This run uses the ASAP7 PDK with modified .lib files. The gates' delay, capacitance and power values were changed, so the results differ from those of the original ASAP7. The other PDK files (.lef, .gds, wire RC) are unchanged.

===== config.mk =====
export PLATFORM = asap7
export DESIGN_NAME = serializer_lanes
export DESIGN_NICKNAME = d
export VERILOG_FILES = /design/src/rtl/serializer_lanes.sv
export SDC_FILE = /design/constraint.sdc
export NUM_CORES = 1
export LEC_CHECK = 0
export BC_NLDM_LIB_FILES = /design/modified/asap7sc7p5t_AO_RVT_FF_nldm_211120.lib /design/modified/asap7sc7p5t_INVBUF_RVT_FF_nldm_220122.lib /design/modified/asap7sc7p5t_OA_RVT_FF_nldm_211120.lib /design/modified/asap7sc7p5t_SIMPLE_RVT_FF_nldm_211120.lib /design/modified/asap7sc7p5t_SEQ_RVT_FF_nldm_220123.lib
export CAP_MARGIN = 10
export CORE_MARGIN = 2.5
export CORE_UTILIZATION = 40
export CORNER = BC
export CTS_CLUSTER_SIZE = 14
export DETAILED_ROUTE_END_ITERATION = 10
export DONT_BUFFER_PORTS = 1
export GPL_ROUTABILITY_DRIVEN = 0
export HOLD_SLACK_MARGIN = 3.0
export PLACE_DENSITY = 0.62
export SETUP_SLACK_MARGIN = 50.0
export SYNTH_ARGS = -nofsm -noshare
export SYNTH_HDL_FRONTEND = slang
export SYNTH_SLANG_ARGS = --single-unit

===== constraint.sdc =====
# times in ps, capacitances in fF
create_clock -name clk_i -period 310 [get_ports clk_i]
set_input_delay 31 -clock clk_i [delete_from_list [all_inputs] [get_ports clk_i]]
set_output_delay 31 -clock clk_i [all_outputs]
set_load 2 [all_outputs]

===== src/rtl/serializer_lanes.sv =====
// Word-to-beat serializer: emits a DATA_W-bit word (with valid-bit count) as LANES-bit beats,
// MSB- or LSB-first, under downstream backpressure, with a last-beat marker and drop pulse.
module serializer_lanes #(
  parameter int DATA_W     = 16,
  parameter int LANES      = 4,
  parameter int MSB_FIRST  = 1,
  parameter int DATA_MOD_W = $clog2(DATA_W),
  parameter int LANE_CNT_W = $clog2(LANES) + 1
) (
  input  logic                  clk_i,
  input  logic                  srst_i,
  input  logic [DATA_W-1:0]     data_i,
  input  logic [DATA_MOD_W-1:0] data_mod_i,
  input  logic                  data_val_i,
  output logic [LANES-1:0]      ser_data_o,
  output logic [LANE_CNT_W-1:0] ser_lanes_o,
  output logic                  ser_data_val_o,
  output logic                  ser_last_o,
  input  logic                  ser_ready_i,
  output logic                  busy_o,
  output logic                  drop_o,
  output logic                  dbg_state_o
);

  localparam int REM_W = $clog2(DATA_W + 1);
  localparam logic [REM_W-1:0] LANES_R = REM_W'(LANES);

  // Handshake: a beat transfers on any posedge where ser_data_val_o & ser_ready_i are both 1;
  // while ser_ready_i is 0 the beat outputs hold. A word is accepted only when busy_o is 0.
  typedef enum logic {S_IDLE = 1'b0, S_SEND = 1'b1} state_t;

  state_t                state_q, state_d;
  logic [DATA_W-1:0]     sh_q, sh_d;
  logic [REM_W-1:0]      rem_q, rem_d;
  logic [LANES-1:0]      ser_data_q, ser_data_d;
  logic [LANE_CNT_W-1:0] ser_lanes_q, ser_lanes_d;
  logic                  ser_last_q, ser_last_d;
  logic                  drop_q, drop_d;

  logic [REM_W-1:0]      n_len;
  logic [REM_W-1:0]      cnt;
  logic [LANES-1:0]      raw;

  always_comb begin
    state_d = state_q;
    sh_d    = sh_q;
    rem_d   = rem_q;
    if (data_mod_i == '0 || int'(data_mod_i) > DATA_W) n_len = REM_W'(DATA_W);
    else                                               n_len = REM_W'(data_mod_i);

    case (state_q)
      S_IDLE: begin
        if (data_val_i) begin
          sh_d    = data_i;
          rem_d   = n_len;
          state_d = S_SEND;
        end
      end
      S_SEND: begin
        if (ser_ready_i) begin
          if (rem_q <= LANES_R) begin
            state_d = S_IDLE;
            sh_d    = '0;
            rem_d   = '0;
          end else begin
            sh_d  = (MSB_FIRST != 0) ? (sh_q << LANES) : (sh_q >> LANES);
            rem_d = rem_q - LANES_R;
          end
        end
      end
      default: state_d = S_IDLE;
    endcase

    // Beat outputs are precomputed from next state so they leave a flop directly.
    cnt = (rem_d < LANES_R) ? rem_d : LANES_R;
    raw = (MSB_FIRST != 0) ? sh_d[DATA_W-1 -: LANES] : sh_d[LANES-1:0];
    ser_data_d = '0;
    for (int i = 0; i < LANES; i++) begin
      if (MSB_FIRST != 0) ser_data_d[i] = (i >= LANES - int'(cnt)) ? raw[i] : 1'b0;
      else                ser_data_d[i] = (i < int'(cnt)) ? raw[i] : 1'b0;
    end
    ser_lanes_d = LANE_CNT_W'(cnt);
    ser_last_d  = (state_d == S_SEND) && (rem_d <= LANES_R);
    drop_d      = data_val_i && (state_q == S_SEND);
  end

  always_ff @(posedge clk_i) begin
    if (srst_i) begin
      state_q     <= S_IDLE;
      sh_q        <= '0;
      rem_q       <= '0;
      ser_data_q  <= '0;
      ser_lanes_q <= '0;
      ser_last_q  <= 1'b0;
      drop_q      <= 1'b0;
    end else begin
      state_q     <= state_d;
      sh_q        <= sh_d;
      rem_q       <= rem_d;
      ser_data_q  <= ser_data_d;
      ser_lanes_q <= ser_lanes_d;
      ser_last_q  <= ser_last_d;
      drop_q      <= drop_d;
    end
  end

  assign ser_data_o     = ser_data_q;
  assign ser_lanes_o    = ser_lanes_q;
  assign ser_last_o     = ser_last_q;
  assign ser_data_val_o = (state_q == S_SEND);
  assign busy_o         = (state_q == S_SEND);
  assign drop_o         = drop_q;
  assign dbg_state_o    = state_q;

endmodule


===== asap7_excerpts/config.mk =====
# Some lines of asap7/config.mk
# A value set with ?= is a default, which the design's own settings replace.
export DONT_USE_CELLS          = *x1p*_ASAP7* *xp*_ASAP7*
export DONT_USE_CELLS          += SDF* ICG*
export PLACE_DENSITY ?= 0.60
export MIN_ROUTING_LAYER       ?= M2
export MIN_CLK_ROUTING_LAYER   ?= M4
export MAX_ROUTING_LAYER       ?= M7

===== asap7_excerpts/tech.lef =====
# Some lines of asap7/lef/asap7_tech_1x_201209.lef
LAYER M2
  TYPE ROUTING ;
  DIRECTION HORIZONTAL ;
  WIDTH 0.018 ;
  PITCH 0.045 0.036 ;
END M2
LAYER M3
  TYPE ROUTING ;
  DIRECTION VERTICAL ;
  PITCH 0.036 ;
  WIDTH 0.018 ;
END M3
LAYER M4
  TYPE ROUTING ;
  DIRECTION HORIZONTAL ;
  PITCH 0.048 ;
  WIDTH 0.024 ;
END M4
LAYER M5
  TYPE ROUTING ;
  DIRECTION VERTICAL ;
  PITCH 0.048 ;
  WIDTH 0.024 ;
END M5
LAYER M6
  TYPE ROUTING ;
  DIRECTION HORIZONTAL ;
  PITCH 0.064 ;
  WIDTH 0.032 ;
END M6
LAYER M7
  TYPE ROUTING ;
  DIRECTION VERTICAL ;
  PITCH 0.064 ;
  WIDTH 0.032 ;
  TYPE ROUTING ;
  DIRECTION VERTICAL ;
END M7
# Some lines of asap7/lef/asap7sc7p5t_28_R_1x_220121a.lef
SITE asap7sc7p5t
  CLASS CORE ;
  SIZE 0.054 BY 0.270 ;
END asap7sc7p5t

===== asap7_excerpts/setRC.tcl =====
# Some lines of asap7/setRC.tcl
# Resistance in kohm and capacitance in fF, per um of wire. Final timing uses extracted values instead.
set_layer_rc -layer M2 -resistance 4.62311E-02 -capacitance 1.84542E-01
set_layer_rc -layer M3 -resistance 3.63251E-02 -capacitance 1.53955E-01
set_layer_rc -layer M4 -resistance 2.03083E-02 -capacitance 1.89434E-01
set_layer_rc -layer M5 -resistance 1.93005E-02 -capacitance 1.71593E-01
set_layer_rc -layer M6 -resistance 1.18619E-02 -capacitance 1.76146E-01
set_layer_rc -layer M7 -resistance 1.25311E-02 -capacitance 1.47030E-01
set_wire_rc -signal -resistance 3.23151E-02 -capacitance 1.73323E-01
set_wire_rc -clock -resistance 5.13971E-02 -capacitance 1.44549E-01

===== asap7_excerpts/modified/cells.lib =====
/* modified .lib: these are not the original PDK's values */
/* Excerpt of the modified library that the flow read. It holds, for a selection of cell families,
   the type with the most total area after synthesis (run 1). Some cells of the worst setup path
   after layout (run 1) are included. Delay tables are given for some arcs of that path, cut to the
   rows and columns near its slews and loads. Of an arc's conditions, only those that set its delay
   on the path are kept. The other tables are samples, cut to their first index points. Units and
   nominal conditions, the same in each file, are given once. Everything else is left out. */
/* /design/modified/asap7sc7p5t_AO_RVT_FF_nldm_211120.lib (modified) */
library (asap7sc7p5t_AO_RVT_FF_nldm_211120) {
  delay_model : table_lookup;
  capacitive_load_unit (1,ff);
  leakage_power_unit : "1pW";
  time_unit : "1ps";
  voltage_unit : "1V";
  nom_voltage : 0.77;
  lu_table_template (delay_template_7x7_x1) {
    variable_1 : input_net_transition;
    variable_2 : total_output_net_capacitance;
  }
  cell (AO222x2_ASAP7_75t_R) {
    area : 0.17496;
    pin (Y) {
      direction : output;
      function : "(A1 * A2) + (B1 * B2) + (C1 * C2)";
      timing () {
        related_pin : "A1";
        timing_sense : positive_unate;
        timing_type : combinational;
        when : "(A2 * B1 * !B2 * C1 * !C2)";
        cell_fall (delay_template_7x7_x1) {
          index_1 ("10, 20, 40");
          index_2 ("1.44, 2.88, 5.76");
          values ( \
            "25.2828, 27.7951, 31.8039", \
            "26.639, 29.157, 33.1577", \
            "29.1942, 31.7039, 35.7037" \
          );
        }
      }
    }
    pin (A1) {
      direction : input;
      capacitance : 0.550808;
    }
    pin (A2) {
      direction : input;
      capacitance : 0.520088;
    }
    pin (B1) {
      direction : input;
      capacitance : 0.547356;
    }
    pin (B2) {
      direction : input;
      capacitance : 0.505585;
    }
    pin (C1) {
      direction : input;
      capacitance : 0.587127;
    }
    pin (C2) {
      direction : input;
      capacitance : 0.548418;
    }
  }
  cell (AOI21x1_ASAP7_75t_R) {
    area : 0.11664;
    leakage_power () {
      value : 42.0122;
    }
    pin (Y) {
      direction : output;
      function : "(!A1 * !B) + (!A2 * !B)";
    }
    pin (A1) {
      direction : input;
      capacitance : 1.11581;
    }
    pin (A2) {
      direction : input;
      capacitance : 0.980793;
    }
    pin (B) {
      direction : input;
      capacitance : 1.11746;
    }
  }
}
/* /design/modified/asap7sc7p5t_INVBUF_RVT_FF_nldm_220122.lib (modified) */
library (asap7sc7p5t_INVBUF_RVT_FF_nldm_211120) {
  lu_table_template (delay_template_7x7_x1) {
    variable_1 : input_net_transition;
    variable_2 : total_output_net_capacitance;
  }
  cell (BUFx2_ASAP7_75t_R) {
    area : 0.0729;
    leakage_power () {
      value : 76.5412;
    }
    pin (Y) {
      direction : output;
      function : "A";
      timing () {
        related_pin : "A";
        timing_sense : positive_unate;
        timing_type : combinational;
        cell_rise (delay_template_7x7_x1) {
          index_1 ("5, 10, 20");
          index_2 ("1.44, 2.88");
          values ( \
            "7.95646, 9.3904", \
            "8.9125, 10.3428", \
            "10.6068, 12.0281" \
          );
        }
      }
    }
    pin (A) {
      direction : input;
      capacitance : 0.594353;
    }
  }
  cell (INVx1_ASAP7_75t_R) {
    area : 0.04374;
    leakage_power () {
      value : 19.8959;
    }
    pin (Y) {
      direction : output;
      function : "!A";
    }
    pin (A) {
      direction : input;
      capacitance : 0.50595;
    }
  }
  cell (INVx3_ASAP7_75t_R) {
    area : 0.0729;
    pin (Y) {
      direction : output;
      function : "!A";
      timing () {
        related_pin : "A";
        timing_sense : negative_unate;
        timing_type : combinational;
        cell_fall (delay_template_7x7_x1) {
          index_1 ("40, 80, 160");
          index_2 ("5.76, 11.52, 23.04, 46.08");
          values ( \
            "11.2957, 16.5041, 24.4574, 37.8092", \
            "14.4272, 21.3919, 31.8581, 47.7477", \
            "18.0728, 27.4673, 41.594, 62.5284" \
          );
        }
      }
    }
    pin (A) {
      direction : input;
      capacitance : 1.44999;
    }
  }
}
/* /design/modified/asap7sc7p5t_OA_RVT_FF_nldm_211120.lib (modified) */
library (asap7sc7p5t_OA_RVT_FF_nldm_211120) {
  lu_table_template (delay_template_7x7_x1) {
    variable_1 : input_net_transition;
    variable_2 : total_output_net_capacitance;
  }
  power_lut_template (power_template_7x7_x1) {
    variable_1 : input_transition_time;
    variable_2 : total_output_net_capacitance;
  }
  cell (OA211x2_ASAP7_75t_R) {
    area : 0.11664;
    leakage_power () {
      value : 54.935;
    }
    pin (Y) {
      direction : output;
      function : "(A1 * B * C) + (A2 * B * C)";
      timing () {
        related_pin : "A2";
        timing_sense : positive_unate;
        timing_type : combinational;
        cell_fall (delay_template_7x7_x1) {
          index_1 ("5, 10, 20, 40");
          index_2 ("1.44, 2.88");
          values ( \
            "16.0286, 18.0426", \
            "16.9614, 18.9674", \
            "19.164, 21.1702", \
            "23.2235, 25.2132" \
          );
        }
      }
      internal_power () {
        related_pin : "C";
        when : "(!A1 * A2 * B)";
        rise_power (power_template_7x7_x1) {
          index_1 ("5, 10, 20");
          index_2 ("1.44, 2.88");
          values ( \
            "0.341038, 0.349954", \
            "0.337875, 0.346489", \
            "0.33395, 0.341227" \
          );
        }
      }
    }
    pin (A1) {
      direction : input;
      capacitance : 0.405875;
    }
    pin (A2) {
      direction : input;
      capacitance : 0.427814;
    }
    pin (B) {
      direction : input;
      capacitance : 0.327763;
    }
    pin (C) {
      direction : input;
      capacitance : 0.335446;
    }
  }
}
/* /design/modified/asap7sc7p5t_SIMPLE_RVT_FF_nldm_211120.lib (modified) */
library (asap7sc7p5t_SIMPLE_RVT_FF_nldm_250407) {
  lu_table_template (delay_template_7x7) {
    variable_1 : input_net_transition;
    variable_2 : total_output_net_capacitance;
  }
  power_lut_template (power_template_7x7) {
    variable_1 : input_transition_time;
    variable_2 : total_output_net_capacitance;
  }
  cell (AND2x2_ASAP7_75t_R) {
    area : 0.08748;
    cell_leakage_power : 70.3699;
    leakage_power () {
      value : 70.3699;
    }
    pin (Y) {
      direction : output;
      function : "(A * B)";
      timing () {
        related_pin : "A";
        timing_sense : positive_unate;
        timing_type : combinational;
        cell_rise (delay_template_7x7) {
          index_1 ("5, 10");
          index_2 ("1.44, 2.88, 5.76");
          values ( \
            "14.8064, 17.3417, 21.7151", \
            "15.7947, 18.3276, 22.6952" \
          );
        }
      }
      internal_power () {
        related_pin : "B";
        rise_power (power_template_7x7) {
          index_1 ("5, 10");
          index_2 ("1.44, 2.88, 5.76");
          values ( \
            "0.860436, 0.889169, 0.916825", \
            "0.847426, 0.872541, 0.902995" \
          );
        }
      }
    }
    pin (A) {
      direction : input;
      capacitance : 0.531595;
    }
    pin (B) {
      direction : input;
      capacitance : 0.54239;
    }
  }
  cell (NAND2x1_ASAP7_75t_R) {
    area : 0.08748;
    cell_leakage_power : 67.181;
    leakage_power () {
      value : 67.181;
    }
    pin (Y) {
      direction : output;
      function : "(!A) + (!B)";
      timing () {
        related_pin : "A";
        timing_sense : negative_unate;
        timing_type : combinational;
        cell_rise (delay_template_7x7) {
          index_1 ("5, 10");
          index_2 ("0.72, 1.44");
          values ( \
            "5.89375, 7.41547", \
            "7.13942, 8.67023" \
          );
        }
      }
    }
    pin (A) {
      direction : input;
      capacitance : 0.938713;
    }
    pin (B) {
      direction : input;
      capacitance : 0.940078;
    }
  }
  cell (NOR2x1_ASAP7_75t_R) {
    area : 0.08748;
    cell_leakage_power : 21.1015;
    leakage_power () {
      value : 21.1015;
    }
    pin (Y) {
      direction : output;
      function : "(!A * !B)";
      timing () {
        related_pin : "A";
        timing_sense : negative_unate;
        timing_type : combinational;
        cell_rise (delay_template_7x7) {
          index_1 ("5, 10, 20");
          index_2 ("0.72, 1.44");
          values ( \
            "6.0407, 7.72253", \
            "7.12574, 8.86125", \
            "8.52362, 10.5928" \
          );
        }
      }
    }
    pin (A) {
      direction : input;
      capacitance : 0.980496;
    }
    pin (B) {
      direction : input;
      capacitance : 0.993771;
    }
  }
  cell (OR3x1_ASAP7_75t_R) {
    area : 0.08748;
    cell_leakage_power : 40.0437;
    leakage_power () {
      value : 40.0437;
    }
    pin (Y) {
      direction : output;
      function : "(A) + (B) + (C)";
      timing () {
        related_pin : "A";
        timing_sense : positive_unate;
        timing_type : combinational;
        cell_fall (delay_template_7x7) {
          index_1 ("20, 40, 80");
          index_2 ("2.88, 5.76");
          values ( \
            "25.4245, 31.9307", \
            "29.517, 36.155", \
            "35.4193, 42.0837" \
          );
        }
      }
    }
    pin (A) {
      direction : input;
      capacitance : 0.490271;
    }
    pin (B) {
      direction : input;
      capacitance : 0.45989;
    }
    pin (C) {
      direction : input;
      capacitance : 0.484701;
    }
  }
}
/* /design/modified/asap7sc7p5t_SEQ_RVT_FF_nldm_220123.lib (modified) */
library (asap7sc7p5t_SEQ_RVT_FF_nldm_220123) {
  lu_table_template (delay_template_7x7) {
    variable_1 : input_net_transition;
    variable_2 : total_output_net_capacitance;
  }
  power_lut_template (passive_power_template_7x1) {
    variable_1 : input_transition_time;
  }
  cell (DFFHQNx1_ASAP7_75t_R) {
    area : 0.2916;
    leakage_power () {
      value : 73.842;
    }
    pin (QN) {
      direction : output;
      function : "IQN";
      timing () {
        related_pin : "CLK";
        timing_sense : non_unate;
        timing_type : rising_edge;
        cell_rise (delay_template_7x7) {
          index_1 ("10, 20");
          index_2 ("11.52, 23.04");
          values ( \
            "42.892, 61.7368", \
            "44.4824, 63.333" \
          );
        }
      }
    }
    pin (CLK) {
      direction : input;
      capacitance : 0.438488;
      internal_power () {
        when : "(!D * !QN)";
        fall_power (passive_power_template_7x1) {
          index_1 ("5, 10, 20");
          values ( \
            "0.795632, 0.78921, 0.783494" \
          );
        }
      }
    }
    pin (D) {
      direction : input;
      capacitance : 0.521934;
    }
    ff (IQN,IQNN) {
      clocked_on : "CLK";
      next_state : "!D";
    }
  }
}

# results with the modified .lib
* Use of the excerpt's cells after synthesis (run 1) *
instances and area
  cell              number  area (µm²)
  DFFHQNx1          31      9.040
  OA211x2           18      2.100
  AND2x2            19      1.662
  AOI21x1           12      1.400
  BUFx2             19      1.385
  INVx1             22      0.962
  NAND2x1           7       0.612
  NOR2x1            6       0.525
  OR3x1             3       0.262
  AO222x2           1       0.175
  INVx3             1       0.073
  other types (17)  48      5.540
  total             187     23.736

* Cell delays on the worst setup path of the routed design (run 1) *
Extracted parasitics: loads include the wires, and delays are computed at the effective capacitance, not at the whole load.

launch
  kind = reg-to-reg
  clock arrival at the launching flip-flop = 22.5 ps

arcs
  cell      timing arc  edge in and out  wire delay to the input (ps)  input transition (ps)  load capacitance (fF)  arc delay (ps)  arrival at the output (ps)
  DFFHQNx1  CLK to QN   rise to rise     0.0                           13.5                   14.64                  47.2            69.7
  INVx3     A to Y      rise to fall     1.8                           61.1                   12.97                  19.2            90.7
  OR3x1     A to Y      fall to fall     1.1                           28.7                   2.93                   27.2            119.1
  AO222x2   A1 to Y     fall to fall     0.2                           17.6                   2.75                   28.5            147.7
  OA211x2   A2 to Y     fall to fall     0.3                           12.1                   0.59                   16.2            164.2

at the end point
  arrival = 164.3 ps
  data required time = 331.0 ps
  path slack = 166.7 ps

# results with the modified .lib
==> results of run 1 <==
[kinds of logic (layout without fill, tap and decap cells)]
kind of cell	Yosys count	after routing	share of synthesized area (%)
AOI/OAI and AO/OA	60	60	30.2
buffers and inverters	49	31	13.6
and+or+nand+nor	47	47	18.1
DFF	31	31	38.1
[worst max-delay path, cell delays in order (launching register included)]
cell and delay (ps):
DFFHQNx1 47, INVx3 19, OR3x1 27, AO222x2 28
OA211x2 16
[power by group through the flow]
stage	combinational, uW	clock, uW	sequential (uW)
6_report	70.2	106	192
5_1_grt	73.6	112	193
4_1_cts	70.5	107	193
3_5_place_dp	70.3	0	197
3_3_place_gp	69.9	0	197
2_1_floorplan	83.2	0	194
[worst paths after layout]
kind	endpoint	slack [ps]	depth (start not counted)
worst min register to register	sh_q[4]	36	2
worst max-delay path	ser_data_o[1]	167	4
worst max register to register	ser_data_o[1]	167	4
worst min-delay path	drop_o	16	1
[sequential cells by signal, indices dropped and copies added (netlist names)]
register and flops:
ser_data_o 4, ser_lanes_o 3, rem_q 5, ser_last_o 1, busy_o 1, sh_q 16, drop_o 1
[layer usage]
layer	vias to the layer above	GRT usage [%]
M7	-	0
M6	0	0
M5	0	2.60
M2	767	6.32
M3	84	5.59
M1	583	-
M4	29	3.04
[cells in the final DEF, fill, tap and decap left out]
cell type  instances
OA21x2             5
AO32x1             4
AO21x2             1
BUFx6f             3
DFFHQNx1          31
AO21x1             4
AND2x2            19
AOI22x1            1
OAI21x1           10
OAI22x1            1
OA211x2           18
AND3x1             6
NAND3x1            1
NOR2x1             6
INVx1             22
OR3x1              3
AOI21x1           12
AND3x2             2
AO211x2            2
AO22x1             1
OR4x1              2
NAND2x1            7
INVx3              1
AO222x2            1
AND2x4             1
BUFx2              5
[area by class of cell]
| cell class | count | area share [%] |
|---|---|---|
| multi-input cells | 107 | 47.9 |
| flip-flops and latches | 31 | 37.8 |
| well taps | 54 | 6.59 |
| inverters | 23 | 4.33 |
| clock buffers | 8 | 3.35 |
[cells in the mapped netlist (all sizes together)]
cell type	count	area (um2)
OAI21	10	1.17
OAI22	1	0.146
AOI22	1	0.146
AO222	1	0.175
AO211	2	0.467
AO21	5	0.452
NOR2	6	0.525
NAND3	1	0.160
AND3	8	0.729
NAND2	7	0.612
OA211	18	2.10
AOI21	12	1.40
AO22	1	0.131
BUF	26	2.20
OR3	3	0.262
DFFHQN	31	9.04
AO32	4	0.467
OA21	5	0.510
INV	23	1.04
AND2	20	1.81
OR4	2	0.204
[per-stage QoR]
step / instances / power [uW] / setup slack, ps / hold WS [ps] / instance area [um2]
2_1_floorplan: 187 / 278 / 183 / 36.7 / 23.7
3_3_place_gp: 215 / 267 / 169 / 36.5 / 23.1
3_5_place_dp: 215 / 268 / 167 / 36.4 / 23.1
4_1_cts: 223 / 370 / 168 / 14.6 / 23.9
5_1_grt: 223 / 379 / 161 / 13.9 / 23.9
6_report: 223 / 369 / 167 / 15.7 / 23.9
==> metrics, run 1 <==
status=completed; IO Count=36; Die ar.=161 um2; Avg Cell Area, Syn=0.127 um2; Comb pwr share=19.0%; M3 WL post-DR=186 um; flops & latches, synth=31; CP Max Fanout=17; Worst Setup SP=busy_o; Root Buffer Master=BUFx2; sequential fraction of design power=52.1%; total grt overflow=0; Vias per Instance=6.56; Setup crit start kind=register; P_int=281 uW; first-pass GRT wire length=702 um; PortBufs=0; Die Y=12.7 um; Tmin final=143 ps; Skew-Pair Late Insertion Delay=22 ps; Final Hold Fails=0; leakage power=0.00803 uW; WL M4=68 um; Critical Path RT=331 ps; Core ar.=55.5 um2; Nets=192; clock transition at the registers of the reported paths=14 ps; area of the multi-input gates=11.5 um2; syn nets=211; DP HPWL=370 um; Remaining DRCs=0; ratio of cells with drive above 1 in the final layout=34.3%; DR pass1 iterations=2; Net Sw Power=87.3 uW; antenna cell count=0; wire per inst=2.07 um; Post-Syn Instances=187; TritonCTS clock tree=built; r2r startpoint=busy_o; Slew headroom=80.8%; Sequential Area=9.04 um2; Arr. time, crit path=164 ps; HP Class=in -> reg; Routed M2 length=158 um; IR drop worst, VDD=3.01 mV; Yosys cell types=28; WL final=461 um; cts hold-fix bufs=0; TritonCTS buffer count=5; max_cap viols=0; final setup vio count=0; synth-to-layout area growth=0.738%; starting density of the core=42.8%; CTS Buffer Depth=2; Worst Setup End Kind=register; H-tree Lvls=2; Die Wd=12.7 um; warnings from Yosys=1; PwrDens=15400 nW/um2; Final TNS setup=0 ps; RSZ-0062 raised after global routing=false; uppermost routed layer=M5; vias in the first global route=1406; final core utilization=43.1%; number of slew-limit violations in the final report=0; Post-CTS Setup Bufs=0; cts repair resizes=0; Cell Area, Synth=23.7 um2; Cell Rows=27; Via Count=1463; CTS Sinks=31; sequential-to-total area share from yosys stat=38.1%; filler instances=277; switching part of the total=23.7%; DR iter-0 viols=40; largest net degree at the start of global routing=22; WS Path Type=reg -> reg; Final period util=46.2%; Hold Crit Start=data_val_i; GRT Util Overall=3.50%; worst slew pin tran=61.3 ps; clock share of power=28.8%; Final ANT Viol Nets=0; Max Clk Rate=6980 MHz; Layout Skew=2.10 ps
No activity file was read; power rests on OpenSTA's default activity.
==> run 2: changes to the inputs <==
- clock period: 310 -> 149 ps (I/O delays scaled with it)
# results with the modified .lib
==> run 2 against run 1 <==
Net effect: global-route usage is 0.32 points higher; utilization increased by 7.8 points; final area grew 18%; count of clock-buffer cells in the layout shrank 1.
==> metrics, run 2 (synthesis results as in run 1) <==
TritonCTS buffer count=5; Final Hold Fails=0; wire per inst=1.96 um; critical path cell sequence=AND3x4 > AO211x2 > AO222x2 > OA211x2; most frequent cells in the layout=DFFHQNx1 (28), BUFx3 (24), INVx1 (22); starting density of the core=42.8%; worst slew pin tran=36.3 ps; DR pass1 iterations=4; Net Sw Power=200 uW; clock transition at the registers of the reported paths=13 ps; number of slew-limit violations in the final report=0; final setup vio count=0; Final period util=77.5%; IO Count=36; Routed M2 length=187 um; switching part of the total=24.2%; CP top delay family=compound AO/OA/AOI/OAI gates; max_cap viols=0; Worst Setup End Kind=register; leakage power=0.0118 uW; PwrDens=29300 nW/um2; Die Wd=12.7 um; largest net degree at the start of global routing=22; Critical Path Slowest Stage Cell=DFFHQNx2; Slew headroom=88.7%; antenna cell count=0; Skew-Pair Late Insertion Delay=22 ps; Root Buffer Master=BUFx2; H-tree Lvls=2; Setup crit start kind=register; Comb pwr share=26.1%; CP peak stage delay=32 ps; CP bufs+invs=0; total grt overflow=0; vias in the first global route=1553; Reg with most FFs=sh_q; filler instances=300; Core ar.=55.5 um2; Remaining DRCs=0; PortBufs=0; status=completed; TritonCTS clock tree=built; WL M4=58 um; Die ar.=161 um2; CP Max Fanout=5; RSZ-0062 raised after global routing=true; Critical Path RT=169 ps; Layout Skew=1.89 ps; CTS Sinks=31; final core utilization=50.9%; commonest non-fill, non-tap cell in the layout=DFFHQNx1; Arr. time, crit path=135 ps; Nets=232; max reg flops=16; M3 WL post-DR=227 um; first-pass GRT wire length=787 um; Final TNS setup=0 ps; Final ANT Viol Nets=0; sequential fraction of design power=48.0%; GRT Util Overall=3.82%; Vias per Instance=6.36; clock share of power=25.9%; HP Class=in -> reg; Cell Rows=27; WL final=515 um; Tmin final=116 ps; CTS Buffer Depth=2; P_int=626 uW; DR iter-0 viols=64; Max Clk Rate=8660 MHz; Die Y=12.7 um; synth-to-layout area growth=18.9%; WS Path Type=reg -> reg; Via Count=1672; DP HPWL=372 um; IR drop worst, VDD=5.87 mV; ratio of cells with drive above 1 in the final layout=51.2%
run 2: cell types whose count changed in the layout (fill, tap and decap cells not counted), sizes merged:
cell	delta
BUF	+39
INV	+1
run 2: worst reg2reg max path, stage delays in order, from the launching register on:
cell and delay [ps]:
DFFHQNx2 32, AND3x4 22, AO211x2 15, AO222x2 28, OA211x2 17
run 2: through the flow:
| step | hold WS [ps] | power [uW] | setup WS [ps] | cell area, um2 | std cells |
|---|---|---|---|---|---|
| after global placement | 22.7 | 562 | 24.1 | 23.5 | 218 |
| final | 5.91 | 826 | 33.5 | 28.2 | 263 |
| after CTS | 3.54 | 813 | 34.4 | 27.3 | 255 |
| after global routing | 4.31 | 848 | 30.9 | 28.2 | 263 |
| after detailed placement | 22.9 | 563 | 22.5 | 23.5 | 218 |
| after floorplan | 30.8 | 585 | 26.1 | 24.1 | 187 |
run 2: layout make-up:
class                      count  area [um2]  share of cell area (%)
timing repair buffer          40        3.82                    13.5
inverter                      23        1.08                    3.82
tap                           54        1.57                    5.58
sequential                    31        9.08                    32.2
clock buffer                   7       0.685                    2.43
multi-input combinational    107        11.9                    42.1
clock inverter                 1      0.0875                   0.310
run 2: layer usage:
metal | up-vias | part of all wire [%] | track usage [%]
M1 | 663 | - | -
M2 | 882 | 36 | 7.78
M3 | 99 | 44 | 6.62
M4 | 28 | 11 | 2.26
M5 | 0 | 8.0 | 2.18
M6 | 0 | 0 | 0
M7 | - | 0 | 0
run 2: power by group through the flow:
| stage | logic, uW | clock network, uW | registers (uW) |
|---|---|---|---|
| after floorplan | 180 | 0 | 405 |
| after global placement | 153 | 0 | 409 |
| after detailed placement | 153 | 0 | 410 |
| after CTS | 201 | 216 | 396 |
| after global routing | 225 | 226 | 397 |
| final | 216 | 214 | 396 |
run 2: path summary, 6_finish.rpt:
path	end	start	cells after the start	slack, ps
min reg2reg	sh_q[4]	sh_q[0]	2	36
max	ser_data_o[3]	rem_q[3]	4	33
max reg2reg	ser_data_o[3]	rem_q[3]	4	33
min	sh_q[4]	srst_i	2	6
run 2: repair_timing:
action                                  4_1_cts  5_1_grt
endpoints found under the setup margin       31       28
resized for setup                            11        7
hold buffers                                  9        0
setup buffers                                19        8
pin swaps                                    13        9
endpoints found under the hold margin         9        0
gates cloned                                  1        0
==> run 3: changes to the inputs <==
- PLACE_DENSITY: 0.62 -> 0.64
- clock period: 149 -> 90 ps (I/O delays scaled with it)
# results with the modified .lib
==> run 3 against run 2 <==
Net effect: the run now ends with setup timing unresolved; via count rose by 0.66%; sequential share of layout area decreased by 0.72 points; utilization rose by 1.1 points; cell count rose by 3.8%; count of clock-buffer cells in the layout stayed put; clock power grew 60%; power up 65%; sequential power up 66%.
==> metrics, run 3 (synthesis results as in run 1) <==
leakage power=0.0121 uW; Die ar.=161 um2; Die Wd=12.7 um; Skew-Pair Late Insertion Delay=22 ps; commonest non-fill, non-tap cell in the layout=DFFHQNx1; placed instance area=25.6 um2; clock share of power=25.2%; worst slew pin tran=23.4 ps; Vias per Instance=6.16; total grt overflow=0; largest net degree at the start of global routing=21; RSZ-0062 raised after global routing=true; Reg with most FFs=sh_q; ratio of cells with drive above 1 in the final layout=55.7%; design area=28.8 um2; Tmin final=112 ps; Nets=242; WL final=505 um; TritonCTS clock tree=built; Remaining DRCs=0; Sequential Area=9.07 um2; CTS Sinks=31; Core ar.=55.5 um2; CP peak stage delay=33 ps; FF-to-FF path depth=4; Via Count=1683; synth-to-layout area growth=21.4%; Arr. time, crit path=131 ps; DR pass1 iterations=2; Root Buffer Master=BUFx2; WS Path Type=reg -> reg; Final Hold Fails=0; PortBufs=0; number of slew-limit violations in the final report=0; max_cap viols=0; first-pass GRT wire length=766 um; starting density of the core=42.8%; most frequent cells in the layout=DFFHQNx1 (29), BUFx3 (25), BUFx2 (24); Die Y=12.7 um; switching part of the total=23.5%; Critical Path RT=109 ps; Worst Setup End Kind=register; vias in the first global route=1584; Setup crit start kind=register; Max Clk Rate=8940 MHz; Slew headroom=92.7%; final setup vio count=30; HP Class=in -> reg; CP Max Fanout=6; antenna cell count=0; CTS Buffer Depth=2; Final ANT Viol Nets=0; final std cells w/o fill=273; Critical Path Slowest Stage Cell=OR4x2; Net Sw Power=320 uW; Cell Rows=27; Hold Crit Depth=2; failing checks=setup timing; setup slack after layout=-21.8 ps; DP HPWL=392 um; area of the multi-input gates=11.7 um2; sequential fraction of design power=48.4%; wire per inst=1.85 um; IR drop worst, VDD=11.1 mV; clock transition at the registers of the reported paths=12 ps; filler instances=277; Comb pwr share=26.5%; status=complete, but fails checks; CP dominant cell by count=OA211x2; Final period util=124%; H-tree Lvls=2; DR iter-0 viols=29; PwrDens=47300 nW/um2; P_int=1040 uW; IO Count=36; Cells after DPL=240; critical path cell sequence=AOI21x1 > OR4x2 > OA211x2 > OA211x2; GRT Util Overall=3.76%; TritonCTS buffer count=5; max reg flops=16; Layout Skew=1.38 ps
run 3: cell types whose count changed in the layout (fill, tap and decap cells not counted), sizes merged:
cell,change
BUF,+10
run 3: final timing paths:
kind	startpoint	slack, ps	to
hold / removal	data_i[3]	5	sh_q[3]
hold reg to reg	sh_q[3]	37	sh_q[7]
setup reg to reg	rem_q[2]	-22	ser_last_o
setup / recovery	rem_q[2]	-22	ser_last_o
run 3: area by class of cell:
type,instances,share of cell area (%)
Sequential cell,31,31.5
Inverter,23,4.15
Clock buffer,7,2.48
Multi-Input combinational cell,107,40.5
Clock inverter,1,0.152
Timing Repair Buffer,50,15.8
Tap cell,54,5.46
run 3: power by group through the flow:
| stage | Sequential [uW] | Clock (uW) | Combinational (uW) |
|---|---|---|---|
| floorplan | 670 | 0 | 307 |
| global placement | 673 | 0 | 312 |
| detailed placement | 674 | 0 | 314 |
| CTS | 660 | 345 | 347 |
| global route | 661 | 362 | 375 |
| finish | 659 | 343 | 361 |
run 3: critical path: cells and delay by family, from the launching register on:
family	cells	cell delay [ps]
DFF	1	30
and+or+nand+nor	1	33
AOI/OAI and AO/OA	3	47
run 3: layer usage:
layer / GRT usage (%) / up-vias / wire [um] / share of wire (%)
M7: 0 / - / 0 / 0
M6: 0 / 0 / 0 / 0
M5: 2.30 / 0 / 45 / 8.9
M4: 2.19 / 35 / 56 / 11
M3: 6.92 / 98 / 220 / 44
M2: 7.11 / 867 / 183 / 36
M1: - / 683 / - / -
run 3: repair_timing:
item,in CTS,in global routing
hold buffers,10,9
pin swaps,18,2
hold endpoints to repair,12,10
setup endpoints to repair,43,43
setup buffers,5,1
resized for setup,20,0
run 3: per-stage QoR:
step	worst slack (ps)	setup TNS, ps	util (%)	total power (uW)	hold slack, ps
finish	-21.8	-347	51.9	1360	5.32
global placement	-23.5	-382	46.1	985	16.6
CTS	-21.5	-325	50.6	1350	-3.78
global route	-24.1	-417	51.9	1400	3.47
floorplan	-32.9	-343	-	977	24.9
detailed placement	-24.9	-416	46.1	987	16.2
